`src/rtl/gate_scan_controller_if.sv`:
```
// Bundles the scan request, expected table, gate feedback and scan results.
// The slave modport is the controller side; the master side drives start,
// exp_table and the gate output Y.
interface gate_scan_controller_if;
  logic       start;
  logic [3:0] exp_table;
  logic       Y;
  logic       A;
  logic       B;
  logic       busy;
  logic       done;
  logic [3:0] result;
  logic       pass;
  logic [2:0] err_count;

  modport slave (
    input  start, exp_table, Y,
    output A, B, busy, done, result, pass, err_count
  );

  modport master (
    output start, exp_table, Y,
    input  A, B, busy, done, result, pass, err_count
  );
endinterface

```
`src/rtl/gate_scan_controller.sv`:
```
// Exhaustive test controller for a 2-input gate. Each of the four {A,B}
// vectors is held for SETTLE_CYCLES cycles (legal range 1..15), then Y is
// sampled one cycle later and compared with a table latched at start.
// Optional build macro: STOP_ON_MISMATCH_EN ends the scan at the first
// mismatching vector instead of scanning all four.
module gate_scan_controller #(
  parameter int unsigned SETTLE_CYCLES = 1
) (
  input logic                   clk,
  input logic                   reset,
  gate_scan_controller_if.slave bus
);

  typedef enum logic [1:0] {StIdle, StDrive, StSample, StDone} state_e;

  localparam logic [3:0] CntLast = 4'(SETTLE_CYCLES - 1);

  state_e     r_state;
  logic [1:0] r_idx;
  logic [3:0] r_cnt;
  logic [3:0] r_exp;
  logic [3:0] r_result;
  logic       r_pass;
  logic [2:0] r_err;

  state_e     w_state_next;
  logic [1:0] w_idx_next;
  logic [3:0] w_cnt_next;
  logic [3:0] w_exp_next;
  logic [3:0] w_result_next;
  logic       w_pass_next;
  logic [2:0] w_err_next;
  logic [3:0] w_result_upd;
  logic       w_mismatch;

  // State and datapath registers; reset clears everything immediately.
  always_ff @(posedge clk or posedge reset) begin
    if (reset) begin
      r_state  <= StIdle;
      r_idx    <= 2'd0;
      r_cnt    <= 4'd0;
      r_exp    <= 4'd0;
      r_result <= 4'd0;
      r_pass   <= 1'b0;
      r_err    <= 3'd0;
    end else begin
      r_state  <= w_state_next;
      r_idx    <= w_idx_next;
      r_cnt    <= w_cnt_next;
      r_exp    <= w_exp_next;
      r_result <= w_result_next;
      r_pass   <= w_pass_next;
      r_err    <= w_err_next;
    end
  end

  // Next-state logic: settle counting, sampling, scoring and scan sequencing.
  always_comb begin
    w_state_next  = r_state;
    w_idx_next    = r_idx;
    w_cnt_next    = r_cnt;
    w_exp_next    = r_exp;
    w_result_next = r_result;
    w_pass_next   = r_pass;
    w_err_next    = r_err;

    // Result as it will look once the current vector's Y is captured.
    w_result_upd        = r_result;
    w_result_upd[r_idx] = bus.Y;
    w_mismatch          = (bus.Y != r_exp[r_idx]);

    unique case (r_state)
      StIdle: begin
        if (bus.start) begin
          w_state_next  = StDrive;
          w_idx_next    = 2'd0;
          w_cnt_next    = 4'd0;
          w_exp_next    = bus.exp_table;
          w_result_next = 4'd0;
          w_err_next    = 3'd0;
          w_pass_next   = 1'b0;
        end
      end
      StDrive: begin
        if (r_cnt == CntLast) begin
          w_state_next = StSample;
          w_cnt_next   = 4'd0;
        end else begin
          w_cnt_next = r_cnt + 4'd1;
        end
      end
      StSample: begin
        w_result_next = w_result_upd;
        if (w_mismatch) begin
          w_err_next = r_err + 3'd1;
        end
`ifdef STOP_ON_MISMATCH_EN
        if (w_mismatch) begin
          w_state_next = StDone;
          w_pass_next  = 1'b0;
        end else if (r_idx == 2'd3) begin
          w_state_next = StDone;
          w_pass_next  = (w_result_upd == r_exp);
        end else begin
          w_state_next = StDrive;
          w_idx_next   = r_idx + 2'd1;
        end
`else
        if (r_idx == 2'd3) begin
          w_state_next = StDone;
          w_pass_next  = (w_result_upd == r_exp);
        end else begin
          w_state_next = StDrive;
          w_idx_next   = r_idx + 2'd1;
        end
`endif
      end
      StDone: begin
        w_state_next = StIdle;
      end
      default: begin
        w_state_next = StIdle;
      end
    endcase
  end

  // Moore outputs; the vector is only presented while driving or sampling.
  always_comb begin
    bus.busy      = (r_state != StIdle);
    bus.done      = (r_state == StDone);
    bus.A         = 1'b0;
    bus.B         = 1'b0;
    if (r_state == StDrive || r_state == StSample) begin
      bus.A = r_idx[1];
      bus.B = r_idx[0];
    end
    bus.result    = r_result;
    bus.pass      = r_pass;
    bus.err_count = r_err;
  end

endmodule

```
`src/flat_wrapper.sv`:
```
// flat-port wrapper written by rule: the top's interface ports become plain ports
module gate_scan_controller_flat 
#(
  parameter int unsigned SETTLE_CYCLES = 1
)
  (clk, reset, bus_start, bus_exp_table, bus_Y, bus_A, bus_B, bus_busy, bus_done, bus_result, bus_pass, bus_err_count);
  gate_scan_controller_if bus_i ();
  input logic clk;
  input logic reset;
  input wire logic [$bits(bus_i.start)-1:0] bus_start;
  input wire logic [$bits(bus_i.exp_table)-1:0] bus_exp_table;
  input wire logic [$bits(bus_i.Y)-1:0] bus_Y;
  output wire logic [$bits(bus_i.A)-1:0] bus_A;
  output wire logic [$bits(bus_i.B)-1:0] bus_B;
  output wire logic [$bits(bus_i.busy)-1:0] bus_busy;
  output wire logic [$bits(bus_i.done)-1:0] bus_done;
  output wire logic [$bits(bus_i.result)-1:0] bus_result;
  output wire logic [$bits(bus_i.pass)-1:0] bus_pass;
  output wire logic [$bits(bus_i.err_count)-1:0] bus_err_count;
  assign bus_i.start = bus_start;
  assign bus_i.exp_table = bus_exp_table;
  assign bus_i.Y = bus_Y;
  assign bus_A = bus_i.A;
  assign bus_B = bus_i.B;
  assign bus_busy = bus_i.busy;
  assign bus_done = bus_i.done;
  assign bus_result = bus_i.result;
  assign bus_pass = bus_i.pass;
  assign bus_err_count = bus_i.err_count;
  gate_scan_controller #(.SETTLE_CYCLES(SETTLE_CYCLES)) u_core (.clk(clk), .reset(reset), .bus(bus_i));
endmodule
```
`config.mk`:
```
export PLATFORM = asap7
export DESIGN_NAME = gate_scan_controller_flat
export DESIGN_NICKNAME = d
export VERILOG_FILES = /design/src/rtl/gate_scan_controller_if.sv /design/src/rtl/gate_scan_controller.sv /design/src/flat_wrapper.sv
export SDC_FILE = /design/constraint.sdc
export NUM_CORES = 1
export LEC_CHECK = 0
export CAP_MARGIN = 20
export CORE_MARGIN = 1.5
export CORE_UTILIZATION = 56
export CORNER = TC
export CTS_BUF_LIST = BUFx16f_ASAP7_75t_R
export CTS_CLUSTER_SIZE = 30
export DETAILED_ROUTE_END_ITERATION = 12
export DONT_BUFFER_PORTS = 1
export PLACE_DENSITY = 0.77
export SLEW_MARGIN = 10
export SYNTH_ARGS = -nofsm -noshare
export SYNTH_HDL_FRONTEND = slang
export SYNTH_SLANG_ARGS = --single-unit
```
`constraint.sdc`:
```
# times in ps, capacitances in fF
create_clock -name clk -period 270 [get_ports clk]
set_clock_uncertainty 5 [all_clocks]
set_input_delay 54 -clock clk [delete_from_list [all_inputs] [get_ports clk]]
set_output_delay 54 -clock clk [all_outputs]
set_load 2 [all_outputs]
```
==> summary.md, run 1 <==
| Metric | Value |
|---|---|
| WS Path Type | flip-flop to flip-flop |
| Global Route Usage Sum | 5.33% |
| Gate power share | 54.6% |
| Clk pin slew, worst setup/hold paths | 10 ps |
| CTS Hold Bufs | 0 |
| MaxCap Viol Count | 0 |
| Critical path endpoint category | flip-flop |
| Setup_tns | 0 ps |
| Cell mode on critical path | AO32x1 |
| Leakage Power | 15.2 nW |
| Reg power frac | 24.6% |
| Startpoint types | flip-flop |
| Net Sw Frac | 37.4% |
| Crit path max-delay family | compound AO/OA/AOI/OAI gates |
| Slew HR | 46.8% |
| Worst path depth | 6 |
| CP Max Fanout | 4 |
| Largest net degree at the start of global routing | 21 |
| Worst-Skew Late Latency | 36 ps |
| TritonRoute pass-1 iters | 3 |
| Critical path's slowest cell | DFFASRHQNx1 |
| DR iter-0 viols | 20 |
| Slew Viols, Final | 0 |
| Net Switching | 194 uW |
| Power Internal | 325 uW |
| Net count, final | 171 |
| Detailed-route via count | 1278 |
| Sequential element share of the synthesized area | 42.6% |
| Final ANT Viol Nets | 0 |
| Chip width | 8.64 um |
| RSZ-0062 raised after global routing | false |
| Cells on worst reg2reg path | 6 |
| Syn_area_per_cell | 0.135 um^2 |
| Tcrit/Tclk final | 98.0% |
| DRC violations left | 0 |
| Status | finished, final reports clean |
| Die Area | 74.6 um^2 |
| Port bufs | 0 |
| Synth area leaders | DFFASRHQNx1 43%, AO32x1 5.9%, NAND2x1 5.4%, INVx1 5.2%, OA21x2 5.2% |
| Worst path bufs/invs | 1 |
| CORE AREA | 30.3 um^2 |
| Clock Sinks | 20 |
| Die Ht | 8.64 um |
| Hold Crit Depth | 1 |
| Final Setup Violations | 0 |
| Post-Synthesis Cells | 132 |
| Initial Utilization | 58.7% |
| Share of layout cells above drive strength 1 | 24.2% |
| IO Pins | 20 |
| Fill cells | 160 |
| YS warnings | 1 |
| Slowest stage delay, CP | 67 ps |
| Most common cell in the netlist | INVx1 |
| CTS tree | built |
| Main synth FF type | DFFASRHQNx1 |
| CP Cell Sequence | BUFx3 > NAND2x1 > OA211x2 > OR4x1 > AO32x1 > AO32x1 |
| Vias in the first global route | 1144 |
| Slew at the pin with the worst max-slew slack | 170 ps |
| Fmax | 3780 MHz |
| Synthesis-stage register bit count | 20 |
| Fin crit period | 265 ps |
| Top post-synthesis cells by count | 21 x INVx1, 20 x DFFASRHQNx1, 11 x NAND2x1, 10 x AO21x1 |
| Synth unique cells | 23 |
| Fin. Hold Viols | 0 |
| Crit path DAT | 290 ps |
| First-pass GRT wire length | 515 um |
| VDD IR max | 13.0 mV |
| # diodes | 0 |
| Total wire length | 329 um |
| Cell taking the most area after synthesis | DFFASRHQNx1 |
| Post-synth top area share | 42.6% |
| Row count | 20 |
| Worst-case clock buffer depth | 2 |
| Final hold slack | 20.6 ps |
| Area grow syn2layout | 19.4% |
| Clock root cell | BUFx16f |
| Vias/cell | 6.36 |
| Overflow after GRT | 0 |
| CTS buffer count | 3 |
| Clk pwr share | 20.8% |
| Synth Cell Area | 17.8 um^2 |
| Wirelength per Cell | 1.64 um |
| Power per cell area | 24500 nW/um^2 |
| Hpwl dp | 257 um |
| Worst Hold Class | input pin to flip-flop |
| H-tree depth | 1 |
| GP Congestion | 0.494 |
| Critical Path RT | 295 ps |
| Async S/R FF share, synth | 100% |
[path summary, 6_finish.rpt]
check / start / end / slack, ps
setup / recovery: u_core.r_idx[0] / u_core.bus.err_count[2] / 5
hold / removal: bus_exp_table[0] / u_core.r_exp[0] / 21
setup reg to reg: u_core.r_idx[0] / u_core.bus.err_count[2] / 5
hold reg to reg: u_core.r_cnt[0] / u_core.r_cnt[0] / 66
max in group asynchronous: reset / u_core.r_exp[1] / 195
min in group asynchronous: reset / u_core.bus.err_count[2] / 37
[metal layers]
| metal | share of wire (%) | wire length, um | GRT usage [%] |
|---|---|---|---|
| M2 | 33 | 108 | 10.5 |
| M3 | 50 | 166 | 10.8 |
| M4 | 12 | 39 | 2.42 |
| M5 | 4.3 | 14 | 2.34 |
| M6 | 0 | 0 | 0 |
| M7 | 0 | 0 | 0 |
[cell type report]
| type | count | area [um^2] | area share [%] |
|---|---|---|---|
| clock buffers | 3 | 0.962 | 4.53 |
| inverters | 22 | 1.04 | 4.87 |
| multi-input cells | 83 | 8.38 | 39.4 |
| flip-flops and latches | 20 | 7.58 | 35.7 |
| well taps | 40 | 1.17 | 5.49 |
| tie cells | 20 | 0.875 | 4.12 |
| repair buffers | 13 | 1.25 | 5.90 |
[per-stage QoR]
step	utilization [%]	worst slack, ps	area, um^2	instances	power (mW)
floorplan	-	8.60	18.6	151	0.365
global placement	65.1	11.0	19.7	193	0.386
detailed placement	65.1	8.35	19.7	193	0.390
CTS	68.5	0.370	20.8	196	0.501
global route	70.1	0.0620	21.3	201	0.538
finish	70.1	5.41	21.3	201	0.520
[power by group through the flow]
stage	clock network [mW]	logic, mW	registers [mW]
after detailed placement	0	0.260	0.130
final	0.108	0.284	0.128
after global routing	0.112	0.296	0.129
after global placement	0	0.256	0.130
after CTS	0.109	0.262	0.129
after floorplan	0	0.237	0.128
[cell families after synthesis]
kind of cell / after synthesis / share of synthesized area, %
simple gates: 42 / 21.1
compound gates: 37 / 22.0
buf+inv: 28 / 10.4
flops: 20 / 42.6
xor+xnor: 4 / 3.60
other cells: 1 / 0.246
[registers in the layout, indices dropped and copies added (netlist names)]
register and count:
u_core.bus.pass 1, u_core.r_cnt 4, u_core.r_state 2, u_core.bus.err_count 3
u_core.bus.result 4, u_core.r_idx 2, u_core.r_exp 4
[what timing repair did]
item,in CTS,in global routing
gates resized for setup,1,0
setup buffers,0,5
pin swaps,1,1
setup endpoints to repair,2,2
[layout by cell type, fill, tap and decap left out, types with 2 or more instances in the layout]
cell type	instances
OR4x1	3
NOR2x1	6
DFFASRHQNx1	20
AND3x1	9
AO32x1	9
XNOR2x2	4
OAI21x1	4
BUFx3	11
BUFx6f	2
INVx1	21
OR2x2	2
AND2x2	2
AO21x1	10
BUFx16f	3
NAND2x1	11
TIEHIx1	20
OA211x2	3
OA21x2	9
OR3x1	6
No activity file was read; power rests on OpenSTA's default activity.
==> run 2: changes to the inputs <==
==> constraint.sdc (replaced) <==
# times in ps, capacitances in fF
create_clock -name clk -period 270 [get_ports clk]
set_clock_uncertainty 5 [all_clocks]
set_input_delay 13.5 -clock clk [delete_from_list [all_inputs] [get_ports clk]]
set_output_delay 13.5 -clock clk [all_outputs]
set_load 2 [all_outputs]
==> run 2 against run 1 <==
  * Power decreased by 0.16%
  * Final area grew 1.4%
  * Highest routed layer unchanged
  * Sequential cell count did not move
  * Sequential share of layout area is 0.48 points lower
  * Critical path depth unchanged
  * Die area unchanged
  * Worst setup slack improved by 1.5 ps
  * Routed wire length rose by 5.2%
  * Hold slack worse by 20 ps
  * First-iteration DRC count rose by 95%
  * Largest power group unchanged
  * Sequential power is 4% higher
  * Largest cell class unchanged
==> summary.md, run 2 (synthesis results as in run 1) <==
| Metric | Value |
|---|---|
| Critical path endpoint category | flip-flop (unchanged) |
| Global Route Usage Sum | 5.78% (was 5.33%) |
| # diodes | 0 (unchanged) |
| Post-route cell area | 21.5 um^2 (was 21.3 um^2) |
| Power Total | 519 uW (was 520 uW) |
| Final Setup Violations | 0 (unchanged) |
| VDD IR max | 14.9 mV (was 13.0 mV) |
| Hpwl dp | 267 um (was 257 um) |
| Crit path launch | u_core.r_idx[0] (unchanged) |
| Die Ht | 8.64 um (unchanged) |
| Status | finished, final reports clean (unchanged) |
| CTS buffer count | 3 (unchanged) |
| Critical path's slowest cell | DFFASRHQNx1 (unchanged) |
| CORE AREA | 30.3 um^2 (unchanged) |
| Worst Hold Class | input pin to flip-flop (unchanged) |
| Final hold slack | 0.472 ps (was 20.6 ps) |
| Slowest stage delay, CP | 78 ps (was 67 ps) |
| Chip width | 8.64 um (unchanged) |
| Vias/cell | 6.37 (was 6.36) |
| Final ANT Viol Nets | 0 (unchanged) |
| Largest net degree at the start of global routing | 21 (unchanged) |
| CP Max Fanout | 8 (was 4) |
| Die Area | 74.6 um^2 (unchanged) |
| Row count | 20 (unchanged) |
| Clock root cell | BUFx16f (unchanged) |
| GP Congestion | 0.495 (was 0.494) |
| Cell mode on critical path | NOR2x1 (was AO32x1) |
| WS Path Type | flip-flop to flip-flop (unchanged) |
| Overflow after GRT | 0 (unchanged) |
| Slew HR | 47.7% (was 46.8%) |
| Area grow syn2layout | 21.0% (was 19.4%) |
| Final core utilization | 71.1% (was 70.1%) |
| RSZ-0062 raised after global routing | false (unchanged) |
| Worst-case clock buffer depth | 2 (unchanged) |
| Net count, final | 176 (was 171) |
| Clock Sinks | 20 (unchanged) |
| Reg-to-reg startpoint | u_core.r_idx[0] (unchanged) |
| Wirelength per Cell | 1.67 um (was 1.64 um) |
| Slew at the pin with the worst max-slew slack | 167 ps (was 170 ps) |
| Non-filler cells, final | 207 (was 201) |
| Share of layout cells above drive strength 1 | 27.5% (was 24.2%) |
| Startpoint types | flip-flop (unchanged) |
| CP Cell Sequence | BUFx3 > NOR2x1 > NOR2x1 > AO21x1 > XNOR2x2 > AO32x1 (was BUFx3 > NAND2x1 > OA211x2 > OR4x1 > AO32x1 > AO32x1) |
| Slew Viols, Final | 0 (unchanged) |
| Sequential Area | 7.58 um^2 (unchanged) |
| Worst min-delay path startpoint | bus_exp_table[1] (was bus_exp_table[0]) |
| H-tree depth | 1 (unchanged) |
| Fill cells | 171 (was 160) |
| DP Cell Count | 194 (was 193) |
| Fin. Hold Viols | 0 (unchanged) |
| Multi-input gate area | 8.33 um^2 (was 8.38 um^2) |
| Total wire length | 346 um (was 329 um) |
| Tcrit/Tclk final | 97.4% (was 98.0%) |
| MaxCap Viol Count | 0 (unchanged) |
| Leakage Power | 15.4 nW (was 15.2 nW) |
| Power per cell area | 24100 nW/um^2 (was 24500 nW/um^2) |
| Critical Path RT | 283 ps (was 295 ps) |
| Setup_tns | 0 ps (unchanged) |
| Area after DPL | 19.8 um^2 (was 19.7 um^2) |
| Most frequent cells in the layout | 20 x INVx1, 20 x DFFASRHQNx1, 20 x TIEHIx1, 11 x NAND2x1 (was 21 x INVx1, 20 x DFFASRHQNx1, 20 x TIEHIx1, 11 x NAND2x1, 11 x BUFx3) |
| Vias in the first global route | 1242 (was 1144) |
| Clk pin slew, worst setup/hold paths | 10 ps (about the same) |
| Worst slack, placed | 6.25 ps (was 8.35 ps) |
| IO Pins | 20 (unchanged) |
| Worst-Skew Late Latency | 37 ps (was 36 ps) |
| DR iter-0 viols | 39 (was 20) |
| Detailed-route via count | 1319 (was 1278) |
| Fin crit period | 263 ps (was 265 ps) |
| Fmax | 3800 MHz (was 3780 MHz) |
| DRC violations left | 0 (unchanged) |
| Crit path DAT | 276 ps (was 290 ps) |
| TritonRoute pass-1 iters | 2 (was 3) |
| First-pass GRT wire length | 571 um (was 515 um) |
| CTS tree | built (unchanged) |
| Final WS setup | 6.96 ps (was 5.41 ps) |
| Initial Utilization | 58.7% (unchanged) |
| Port bufs | 0 (unchanged) |
## run 2: changes by cell type in the layout (fill, tap and decap cells not counted), sizes merged
| cell | change |
|---|---|
| BUF | +5 |
| INV | +1 |
## run 2: worst paths after layout
| check | end | slack, ps | cells past startpoint |
|---|---|---|---|
| worst max-delay path | u_core.bus.pass | 7 | 6 |
| max in group asynchronous | u_core.bus.result[3] | 218 | 2 |
| worst min-delay path | u_core.r_exp[1] | 0.5 | 2 |
| worst max register to register | u_core.bus.pass | 7 | 6 |
| worst min register to register | u_core.r_cnt[0] | 64 | 1 |
| min in group asynchronous | u_core.bus.err_count[1] | 12 | 2 |
## run 2: report_power, final
group	switching [mW]	leakage [nW]	internal [mW]	total, mW
sequential	0.0234	3.16	0.109	0.133
combinational	0.141	10.7	0.134	0.275
clock	0.0337	1.59	0.0778	0.111
total	0.198	15.4	0.321	0.519
## run 2: repair_timing
item | 4_1_cts | 5_1_grt
resized for setup | 0 | 1
setup endpoints to repair | 0 | 3
hold buffers | 7 | 0
hold endpoints to repair | 25 | 0
setup buffers | 0 | 2
## run 2: cell type report
class | instances | share of cell area [%]
multi-input combinational | 83 | 38.6
sequential | 20 | 35.2
timing repair buffer | 18 | 7.10
tap | 40 | 5.41
inverter | 22 | 4.87
clock buffer | 3 | 4.47
tie | 20 | 4.06
clock inverter | 1 | 0.271
## run 2: layer usage
layer / wire [um] / global-route usage [%] / part of all wire [%]
M2: 114 / 11.3 / 33
M3: 180 / 12.3 / 52
M4: 38 / 2.47 / 11
M5: 12 / 2.07 / 3.5
M6: 0 / 0 / 0
M7: 0 / 0 / 0
## run 2: critical path: cells and delay by family (launching register included)
family	cells	cell delay, ps
simple gates	2	40
xor+xnor	1	30
flops	1	78
compound gates	2	52
buf+inv	1	38
==> run 3: changes to the inputs <==
- CELL_PAD_IN_SITES_DETAIL_PLACEMENT: default -> 0
- CELL_PAD_IN_SITES_GLOBAL_PLACEMENT: default -> 1
- CORE_UTILIZATION: 56 -> 44
- PLACE_DENSITY: 0.77 -> default
- PLACE_DENSITY_LB_ADDON: default -> 0.1
==> run 3 against run 2 <==
  * Global-route usage fell by 0.84 points
  * Clock power about the same
  * First-iteration DRC count down 5.1%
  * Fmax decreased by 0.20%
  * Final area decreased by 0.41%
  * Combinational power down 6%
  * Utilization is 16 points lower
  * Routed wire length decreased by 0.87%
  * Clock-buffer cell count stayed put
  * Hold slack better by 2.3 ps
  * Power decreased by 2.6%
  * Highest routed layer unchanged
==> summary.md, run 3 (synthesis results as in run 1) <==
| Metric | Value |
|---|---|
| Status | finished, final reports clean (unchanged) |
| GP Congestion | 0.490 (was 0.495) |
| CTS tree | built (unchanged) |
| Critical path endpoint category | flip-flop (unchanged) |
| CTS buffer count | 3 (unchanged) |
| Worst-case clock buffer depth | 2 (unchanged) |
| Worst-Skew Late Latency | 36 ps (was 37 ps) |
| CP Cell Sequence | OA211x2 > OR4x1 > AO32x1 > AO32x1 (was BUFx3 > NOR2x1 > NOR2x1 > AO21x1 > XNOR2x2 > AO32x1) |
| Crit path launch | u_core.r_idx[1] (was u_core.r_idx[0]) |
| Vias in the first global route | 1248 (was 1242) |
| Slew Viols, Final | 0 (unchanged) |
| # diodes | 0 (unchanged) |
| Crit path max-delay family | compound AO/OA/AOI/OAI gates (was flip-flops) |
| CORE AREA | 39.2 um^2 (was 30.3 um^2) |
| Hpwl dp | 266 um (was 267 um) |
| Cells on worst reg2reg path | 4 (was 6) |
| Slew at the pin with the worst max-slew slack | 170 ps (was 167 ps) |
| Die Area | 87.6 um^2 (was 74.6 um^2) |
| DRC violations left | 0 (unchanged) |
| CP Max Fanout | 4 (was 8) |
| Worst path depth | 4 (was 6) |
| Global Route Usage Sum | 4.94% (was 5.78%) |
| Most common cell after layout, fill and taps aside | INVx1 |
| Die Ht | 9.36 um (was 8.64 um) |
| Cell mode on critical path | AO32x1 (was NOR2x1) |
| Tcrit/Tclk final | 97.6% (was 97.4%) |
| Port bufs | 0 (unchanged) |
| Fill cells | 215 (was 171) |
| Final ANT Viol Nets | 0 (unchanged) |
| Power Total | 506 uW (was 519 uW) |
| RSZ-0062 raised after global routing | false (unchanged) |
| Fin crit period | 264 ps (was 263 ps) |
| Largest net degree at the start of global routing | 21 (unchanged) |
| DP Cell Count | 199 (was 194) |
| End of the critical path | u_core.bus.err_count[1] (was u_core.bus.pass) |
| Reg-to-reg startpoint | u_core.r_idx[1] (was u_core.r_idx[0]) |
| IO Pins | 20 (unchanged) |
| Setup_tns | 0 ps (unchanged) |
| DR iter-0 viols | 37 (was 39) |
| H-tree depth | 1 (unchanged) |
| Reg2Reg Setup Slack | 6 ps (was 7 ps) |
| First-pass GRT wire length | 557 um (was 571 um) |
| Clock root cell | BUFx16f (unchanged) |
| TritonRoute pass-1 iters | 2 (unchanged) |
| Startpoint types | flip-flop (unchanged) |
| Fin. Hold Viols | 0 (unchanged) |
| Crit path DAT | 290 ps (was 276 ps) |
| Final Setup Violations | 0 (unchanged) |
| Critical Path RT | 296 ps (was 283 ps) |
| Post-CTS Setup Inserts | 0 (unchanged) |
| Slew HR | 46.8% (was 47.7%) |
| Leakage Power | 15.0 nW (was 15.4 nW) |
| Clk pin slew, worst setup/hold paths | 10 ps (about the same) |
| Area grow syn2layout | 20.6% (was 21.0%) |
| Detailed-route via count | 1274 (was 1319) |
| Fmax | 3790 MHz (was 3800 MHz) |
| VDD IR max | 7.12 mV (was 14.9 mV) |
| Slowest stage delay, CP | 78 ps (about the same) |
| Share of layout cells above drive strength 1 | 26.1% (was 27.5%) |
| Vias/cell | 6.04 (was 6.37) |
| Worst path bufs/invs | 0 (was 1) |
| Power per cell area | 23600 nW/um^2 (was 24100 nW/um^2) |
| Clock Sinks | 20 (unchanged) |
| Worst Hold Class | input pin to flip-flop (unchanged) |
| Critical path's slowest cell | DFFASRHQNx1 (unchanged) |
| Non-filler cells, final | 211 (was 207) |
| Initial Utilization | 45.4% (was 58.7%) |
| Most frequent cells in the layout | 21 x INVx1, 20 x DFFASRHQNx1, 20 x TIEHIx1, 11 x NAND2x1, 10 x AO21x1 (was 20 x INVx1, 20 x DFFASRHQNx1, 20 x TIEHIx1, 11 x NAND2x1) |
| Total wire length | 343 um (was 346 um) |
| Chip width | 9.36 um (was 8.64 um) |
| WS Path Type | flip-flop to flip-flop (unchanged) |
| Wirelength per Cell | 1.63 um (was 1.67 um) |
| R2R Path End | u_core.bus.err_count[1] (was u_core.bus.pass) |
| Overflow after GRT | 0 (unchanged) |
| Final core utilization | 54.7% (was 71.1%) |
| Row count | 23 (was 20) |
| MaxCap Viol Count | 0 (unchanged) |
| Net count, final | 174 (was 176) |
run 3: changes by cell type in the layout (fill, tap and decap cells not counted):
cell / delta
BUFx2: +1
BUFx3: -2
BUFx6f: -1
INVx1: +1
INVx2: -1
run 3: stage by stage:
stage                     hold slack, ps  setup WS (ps)  instance area (um^2)
after floorplan                     19.2           8.60                  18.6
after global placement              19.4           9.33                  19.9
after detailed placement            19.5           6.37                  19.9
after CTS                           1.10           6.09                  21.5
after global routing                1.50           1.74                  21.5
final                               2.80           6.45                  21.5
run 3: cell type report:
type | count | area, um^2 | area share, %
Tap cell | 46 | 1.34 | 6.25
Sequential cell | 20 | 7.58 | 35.3
Tie cell | 20 | 0.875 | 4.08
Multi-Input combinational cell | 83 | 8.33 | 38.8
Clock buffer | 3 | 0.962 | 4.48
Clock inverter | 1 | 0.0583 | 0.272
Inverter | 22 | 1.04 | 4.82
Timing Repair Buffer | 16 | 1.28 | 5.98
run 3: report_power, final:
| group | total (mW) | switching [mW] | internal (mW) |
|---|---|---|---|
| clock | 0.113 | 0.0351 | 0.0779 |
| sequential | 0.133 | 0.0241 | 0.109 |
| combinational | 0.259 | 0.135 | 0.124 |
| total | 0.506 | 0.194 | 0.311 |
run 3: worst min path at each step:
stage | end | depth (start not counted) | slack [ps] | from
5_1_grt | u_core.bus.result[2] | 2 | 2 | bus_Y
6_report | u_core.r_exp[3] | 2 | 3 | bus_start
3_3_place_gp | u_core.r_exp[0] | 1 | 19 | bus_exp_table[0]
2_1_floorplan | u_core.r_exp[0] | 1 | 19 | bus_exp_table[0]
4_1_cts | u_core.bus.result[2] | 2 | 1 | bus_Y
3_5_place_dp | u_core.r_exp[0] | 1 | 19 | bus_exp_table[0]
run 3: worst register-to-register path: stages (launching register included):
cell and delay (ps):
DFFASRHQNx1 78, OA211x2 59, OR4x1 51, AO32x1 36, AO32x1 30
run 3: repair_timing:
| item | in CTS | in global routing |
|---|---|---|
| resized for setup | 0 | 0 |
| hold buffers | 8 | 0 |
| hold endpoints to repair | 26 | 0 |
run 3: per-layer routing:
layer	wire, um	share of wire (%)	GRT usage (%)	vias up
M7	0	0	0	-
M4	26	7.6	2.05	16
M3	170	50	10.1	53
M5	16	4.7	1.98	0
M2	130	38	9.90	709
M1	-	-	-	496
M6	0	0	0	0
